$ cat src/rtl/booth_r4_multiplier.sv
// Radix-4 (modified Booth) sequential multiplier.
// Retires two multiplier bits per cycle over STEPS = WIDTH/2+1 iterations.
// Both operands are extended to WIDTH+2 bits, so the same datapath handles
// signed and unsigned operands. The accumulator is WIDTH+3 bits wide so
// that +/-2M never overflows it.
module booth_r4_multiplier #(
  parameter int WIDTH = 64
) (
  input  logic               clk,
  input  logic               reset,
  input  logic               op_start,
  input  logic               op_clear,
  input  logic               op_signed,
  input  logic [WIDTH-1:0]   multiplier,
  input  logic [WIDTH-1:0]   multiplicand,
  output logic               op_busy,
  output logic               op_done,
  output logic [2*WIDTH-1:0] result
);

  localparam int STEPS = WIDTH / 2 + 1;
  localparam int CNT_W = $clog2(STEPS + 1);
  localparam int XW    = WIDTH + 2;
  localparam int AW    = WIDTH + 3;

  typedef enum logic [1:0] {S_IDLE, S_CALC, S_DONE} state_t;

  state_t                 r_state;
  state_t                 w_next;
  logic signed [AW-1:0]   r_acc;
  logic        [XW-1:0]   r_q;
  logic                   r_q1;
  logic signed [XW-1:0]   r_m;
  logic [CNT_W-1:0]       r_cnt;
  logic [2*WIDTH-1:0]     r_result;

  logic                   w_last;
  logic        [2:0]      w_dig;
  logic signed [AW-1:0]   w_m1;
  logic signed [AW-1:0]   w_m2;
  logic signed [AW-1:0]   w_addend;
  logic                   w_cin;
  logic        [AW-1:0]   w_sum;
  logic signed [AW-1:0]   w_acc_nx;
  logic        [XW-1:0]   w_q_nx;
  logic [2*WIDTH-1:0]     w_prod;

  // Widen an operand to WIDTH+2 bits; sign bit replicated only in signed mode.
  function automatic logic [XW-1:0] extend(input logic [WIDTH-1:0] v, input logic sgn);
    return {{2{sgn & v[WIDTH-1]}}, v};
  endfunction

  assign w_last = (r_cnt == CNT_W'(1));
  assign w_dig  = {r_q[1:0], r_q1};
  assign w_m1   = {r_m[XW-1], r_m};
  assign w_m2   = {r_m, 1'b0};

  // Booth digit recoding: negative digits use inverted addend plus carry-in.
  always_comb begin
    w_addend = '0;
    w_cin    = 1'b0;
    case (w_dig)
      3'b001, 3'b010: w_addend = w_m1;
      3'b011:         w_addend = w_m2;
      3'b100: begin
        w_addend = ~w_m2;
        w_cin    = 1'b1;
      end
      3'b101, 3'b110: begin
        w_addend = ~w_m1;
        w_cin    = 1'b1;
      end
      default: begin
        w_addend = '0;
        w_cin    = 1'b0;
      end
    endcase
  end

  // Partial-product accumulate, then arithmetic shift of {acc,q,q_1} by two.
  assign w_sum    = r_acc + w_addend + {{(AW-1){1'b0}}, w_cin};
  assign w_acc_nx = {{2{w_sum[AW-1]}}, w_sum[AW-1:2]};
  assign w_q_nx   = {w_sum[1:0], r_q[XW-1:2]};
  assign w_prod   = {w_acc_nx[WIDTH-3:0], w_q_nx};

  // State register.
  always_ff @(posedge clk or posedge reset) begin
    if (reset) r_state <= S_IDLE;
    else       r_state <= w_next;
  end

  // Next-state: clear aborts anything; start only honoured in IDLE.
  always_comb begin
    w_next = r_state;
    case (r_state)
      S_IDLE:  if (op_start) w_next = S_CALC;
      S_CALC:  if (w_last)   w_next = S_DONE;
      S_DONE:  w_next = S_IDLE;
      default: w_next = S_IDLE;
    endcase
    if (op_clear) w_next = S_IDLE;
  end

  // Operand latch, iteration datapath and result register.
  always_ff @(posedge clk or posedge reset) begin
    if (reset) begin
      r_acc    <= '0;
      r_q      <= '0;
      r_q1     <= 1'b0;
      r_m      <= '0;
      r_cnt    <= '0;
      r_result <= '0;
    end else if (op_clear) begin
      r_acc    <= '0;
      r_q      <= '0;
      r_q1     <= 1'b0;
      r_m      <= '0;
      r_cnt    <= '0;
      r_result <= '0;
    end else begin
      case (r_state)
        S_IDLE: begin
          if (op_start) begin
            r_m   <= extend(multiplicand, op_signed);
            r_q   <= extend(multiplier, op_signed);
            r_acc <= '0;
            r_q1  <= 1'b0;
            r_cnt <= CNT_W'(STEPS);
          end
        end
        S_CALC: begin
          r_acc <= w_acc_nx;
          r_q   <= w_q_nx;
          r_q1  <= r_q[1];
          r_cnt <= r_cnt - CNT_W'(1);
          if (w_last) r_result <= w_prod;
        end
        default: ;
      endcase
    end
  end

  assign op_busy = (r_state != S_IDLE);
  assign op_done = (r_state == S_DONE);
  assign result  = r_result;

endmodule

$ cat config.mk
export PLATFORM = asap7
export DESIGN_NAME = booth_r4_multiplier
export DESIGN_NICKNAME = d
export VERILOG_FILES = /design/src/rtl/booth_r4_multiplier.sv
export SDC_FILE = /design/constraint.sdc
export NUM_CORES = 1
export LEC_CHECK = 0
export BUFFER_PORTS_ARGS = -buffer_cell BUFx4_ASAP7_75t_R
export CAP_MARGIN = 20
export CELL_PAD_IN_SITES_DETAIL_PLACEMENT = 1
export CELL_PAD_IN_SITES_GLOBAL_PLACEMENT = 1
export CORE_MARGIN = 2
export CORE_UTILIZATION = 32
export CORNER = BC
export DETAILED_ROUTE_END_ITERATION = 6
export PLACE_DENSITY = 0.57
export SYNTH_ARGS = -nofsm -noshare
export SYNTH_HDL_FRONTEND = slang
export SYNTH_SLANG_ARGS = --single-unit
export TNS_END_PERCENT = 10
$ cat constraint.sdc
# times in ps, capacitances in fF
create_clock -name clk -period 2160 [get_ports clk]
set_input_delay 324 -clock clk [delete_from_list [all_inputs] [get_ports clk]]
set_output_delay 324 -clock clk [all_outputs]
set_load 2 [all_outputs]
# Word-level counts from Yosys, hierarchy flattened
# Cells that the tools add are included.
# totals
latch_bits	0
n_memories	0
ff_bits	336
wordCells	63
mem_bits_rw	0
mem_bits_ro	0
# classes
shift	0
n_bitwise	4
n_reduce_logical	14
multipliers	0
n_addsub	3
eq_ne	11
muxes	24
n_div	0
order_cmp	0
# op_table
cell	n
2-to-1 mux 128 bit	3
2-to-1 mux 66 bit	5
case mux 67 bit (4 select lines)	1
2-to-1 mux 67 bit	2
case mux 67 bit (2 select lines)	1
case mux 66 bit (2 select lines)	1
adder 67 x 1 -> 67 bit	1
adder 67 bit	1
inverter 66 -> 67 bit	1
inverter 67 bit	1
2-to-1 mux 6 bit	2
case mux 6 bit (2 select lines)	1
nonzero test 2 bit	5
equality test 3 bit, second input constant	3
AND reduction 2 bit	4
equality test 3 x 2 -> 1 bit, second input constant	2
equality test 6 x 1 -> 1 bit, second input constant	1
2-to-1 mux 2 bit	3
inequality test 3 bit, second input constant	2
subtractor 6 x 1 -> 6 bit, second input constant	1
case mux 2 bit (2 select lines)	1
OR reduction 2 bit	2
equality test 3 x 1 -> 1 bit, second input constant	1
2-to-1 mux 1 bit	3
7 further kinds	8

# Depth between registers and ports, before layout
# logic_depth
ltp_word	8
mapped_depth	19
depth_no_buf	16

# Least setup slack after synthesis
# No wires, ideal clock.
# synth_path
path_kind	input to register
from	in op_start
to	reg r_q[3]
t_arrival_ps	458.2
setup_ps	15.6
required_time_ps	2144.4
stages	7
path_slack_ps	1686.2
n_path_buf	3
path_cell_list	AND3x1 -> BUFx2 -> BUFx2 -> BUFx2 -> NAND2x1 -> OA211x2 -> AOI211x1
# synth_via
elab_chain_cells	2
# synth_lines
item	line	text
start, declared	11	input logic op_start,
inequality test 3 bit (no line)	n/a	
AND reduction 2 bit (no line)	n/a	
end signal, assigned	125	r_q <= extend(multiplier, op_signed);
end signal, assigned	133	r_q <= w_q_nx;
end, declared	31	logic [XW-1:0] r_q;
# Every way passes these cells.
# A chain may end at the register's enable or synchronous reset.

# Worst setup path after layout
# layout_path
from	reg r_q[1]
to	reg r_acc[63]
# layout_via
elab_chain_cells	7
word_cells_on_any_way	15
# layout_lines
item	line	text
equality test 3 bit, or another cell as far along	62	case (w_dig)
OR reduction 2 bit	62	
case mux 67 bit (4 select lines)	62	
adder 67 bit	81	assign w_sum = r_acc + w_addend + {{(AW-1){1'b0}}, w_cin};
adder 67 x 1 -> 67 bit *	81	
case mux 67 bit (2 select lines) *	121	case (r_state)
2-to-1 mux 67 bit *	113	end else if (op_clear) begin
end signal, assigned	132	r_acc <= w_acc_nx;
end, declared	30	logic signed [AW-1:0] r_acc;
# Every way passes the cells marked *; elsewhere a longest branch is shown, timed or not.

==> results.yml <==
synthesis:
  synth_seq_cells: 333
  syn_area_per_cell_sq_um: 0.1512
  synth_cell_types: 40
  synth_top_area_share: 0.3717
  synth_cells: 2246
  synth_area_leader_cell: "DFFASRHQNx1"
  yosysWarnings: 1
  syn-cell-area_sq_um: 339.6
  netlist_top_cells_area: "DFFASRHQNx1, OAI22x1, XNOR2x2, OR4x1, OA211x2"
  ys_seq_area_frac: 0.3717
die:
  core_area_sq_um: 1053
  fp.dieH_um: 36.58
  die-width_um: 36.58
  placementRows: 120
  die-area_sq_um: 1338
  pin_count: 263
  start_util: 0.3225
detailed_routing:
  wl_per_cell_um: 3.395
  wl_m4_um: 623
  antenna_left: 0
  dr.pass1.iters: 4
  drc: 0
  routed_wl_um: 10320
  wl_m3_um: 5540
  drtIter0Drc: 571
  m2_length_um: 3754
  route.vias.total: 24990
  avgViaCountPerCell: 8.225
place:
  hpwl_um: 7668
  io_buffer_count: 262
  placed_cell_area_sq_um: 379.6
  numPlacedInstances: 3001
  place_congestion: 0.5795
sta:
  fin_crit_sh: 0.3091
  setup_viol: 0
  worstMarginPinSlew_ps: 320.6
  max_freq_ghz: 1.498
  slew_violations: 4
  hold_viol: 0
  tns_ps: 0
  skew_ps: 8.836
  rsz0062_at_grt: "false"
  layout_min_cycle_time_ps: 667.6
  slew_headroom: -0.001788
setup_path:
  path_class: "reg -> reg"
  crit_cells: 14
  rr_worst_depth: 14
  endpoint_kind: "flip-flop"
  cp_slowest_stage_delay_ps: 100
  crit_chain: "INVx2 > AND3x1 > AOI221x1 > XNOR2x2 > OR4x1 > OA211x2 > OA21x2 > OA31x2 > OA31x2 > OA21x2 > OR4x1 > NAND2x1 > FAx1 > OAI22x1"
  start_kind: "flip-flop"
  worst_ep_required_time_ps: 2212
  cp_max_fo: 57
  crit_family: "compound AO/OA/AOI/OAI gates"
  worst-path-buf-inv: 1
  arrival_ps: 720
  crit_slowest_cell: "INVx2"
global_routing:
  grt_pass1_wl_um: 14980
  grt_max_degree: 116
  use_m3: 0.1997
  track_usage: 0.08854
  grt_pass1_vias: 23020
  grt-busiest-layer: "M3"
  use_m2: 0.1891
  m4_usage: 0.01825
  overflow: 0
layout:
  insertedDiodeCount: 0
  drive_gt1_frac: 0.3610
  synthToLayoutAreaGrowth_pct: 14.22
  fin_area_sq_um: 387.9
  layout.cells.non_filler: 3038
  layout.nets: 2859
  postLayoutCoreUtil: 0.3683
  most-common-layout-cells: "DFFASRHQNx1, TIEHIx1, BUFx4, INVx1, OR4x1"
job:
  max_cap_violations: 0
status:
  violations: "max-slew violations"
  status: "finished, violations left"
cts:
  clk_pin_slew_ps: 14
  cts_buffer_depth: 3
  cts_sinks: 333
  cts_root_buf: "BUFx8"
  cts-hold-fix-buffers: 0
  cts_tree: "built"
  htreeDepth: 1
  cts_buffers: 21
  ctsResizeCount: 0
  cts_setup_buffers: 0
  clk_latency_ps: 73
power_and_ir_drop:
  p_leak_nw: 201.7
  powerDensity_nw_per_um2: 1660
  ir_worst_vdd_mv: 0.9089
worst_hold_path:
  whs_path_depth: 1
  min-delay-path-class: "reg -> reg"
==> sequential cells by signal, summed over array words and instances (netlist names) <==
register and count:
r_acc 65, result 128, r_q 66, r_state 2, r_m 65, r_q1 1
r_cnt 6
==> routing by layer <==
metal  up-vias  part of all wire
M5           0             0.038
M7           -                 0
M4         240             0.060
M3        1149              0.54
M2       14830              0.36
M1        8767                 -
M6           0                 0
==> report_power, final <==
part	total [W]	switching [W]	internal, W
Sequential	0.000192	0.0000226	0.000169
Combinational	0.000261	0.000145	0.000116
Clock	0.000191	0.0000899	0.000101
==> cells by family (layout without fill, tap and decap cells) <==
logic type | after synthesis | in the layout | synth area share
adder cells (fa/ha/maj) | 50 | 50 | 0.01996
other | 1 | 333 | 0.0001288
buffers and inverters | 393 | 552 | 0.06697
AO/OA/AOI/OAI | 705 | 705 | 0.2954
AND/OR/NAND/NOR | 580 | 580 | 0.1586
flip-flops | 333 | 333 | 0.3717
XOR/XNOR | 184 | 184 | 0.08727
==> metrics by stage <==
stage	total power, W	setup slack [ps]	hold slack [ps]
global placement	0.0004544	1517	38.19
CTS	0.0006471	1495	35.52
global route	0.0006660	1475	38.52
finish	0.0006442	1492	37.45
floorplan	0.0004093	1199	36.88
detailed placement	0.0004556	1502	38.48
==> worst register-to-register path, stage by stage (launching register included) <==
cell,delay [ps]
DFFASRHQNx1,92
INVx2,110
AND3x1,105
AOI221x1,52
XNOR2x2,36
OR4x1,37
OA211x2,30
OA21x2,18
OA31x2,26
OA31x2,23
OA21x2,20
OR4x1,28
NAND2x1,14
FAx1,40
OAI22x1,17
==> worst paths after layout <==
kind | endpoint | slack [ps] | startpoint
min reg2reg | result[7] | 37 | r_q[9]
min in group asynchronous | result[45] | 274 | reset
min | result[7] | 37 | r_q[9]
max reg2reg | r_acc[63] | 1492 | r_q[1]
max | r_acc[63] | 1492 | r_q[1]
max in group asynchronous | result[32] | 1604 | reset
==> cell type report <==
class | instances | area (sq um)
Tap cell | 301 | 8.777
Timing Repair Buffer | 283 | 28.81
Inverter | 232 | 10.22
Multi-Input combinational cell | 1519 | 191.0
Tie cell | 333 | 14.57
Fill cell | 5841 | 665.3
Sequential cell | 333 | 126.2
Clock buffer | 30 | 7.684
Clock inverter | 7 | 0.6415
==> cell usage after synthesis, drive strengths merged <==
cell type / number
AND2: 44
AND3: 51
AND4: 51
AO21: 34
AO22: 70
AO31: 47
AO32: 20
AO33: 1
AOI21: 10
AOI211: 68
AOI22: 8
AOI221: 11
BUF: 161
DFFASRHQN: 333
FA: 3
INV: 232
MAJ: 47
NAND2: 137
NAND3: 2
NOR2: 19
NOR3: 1
OA21: 120
OA211: 106
OA222: 1
OA31: 55
OAI21: 35
OAI22: 119
OR2: 60
OR3: 70
OR4: 144
OR5: 1
TIEHI: 1
XNOR2: 108
XOR2: 76
No activity file was read; power rests on OpenSTA's default activity.
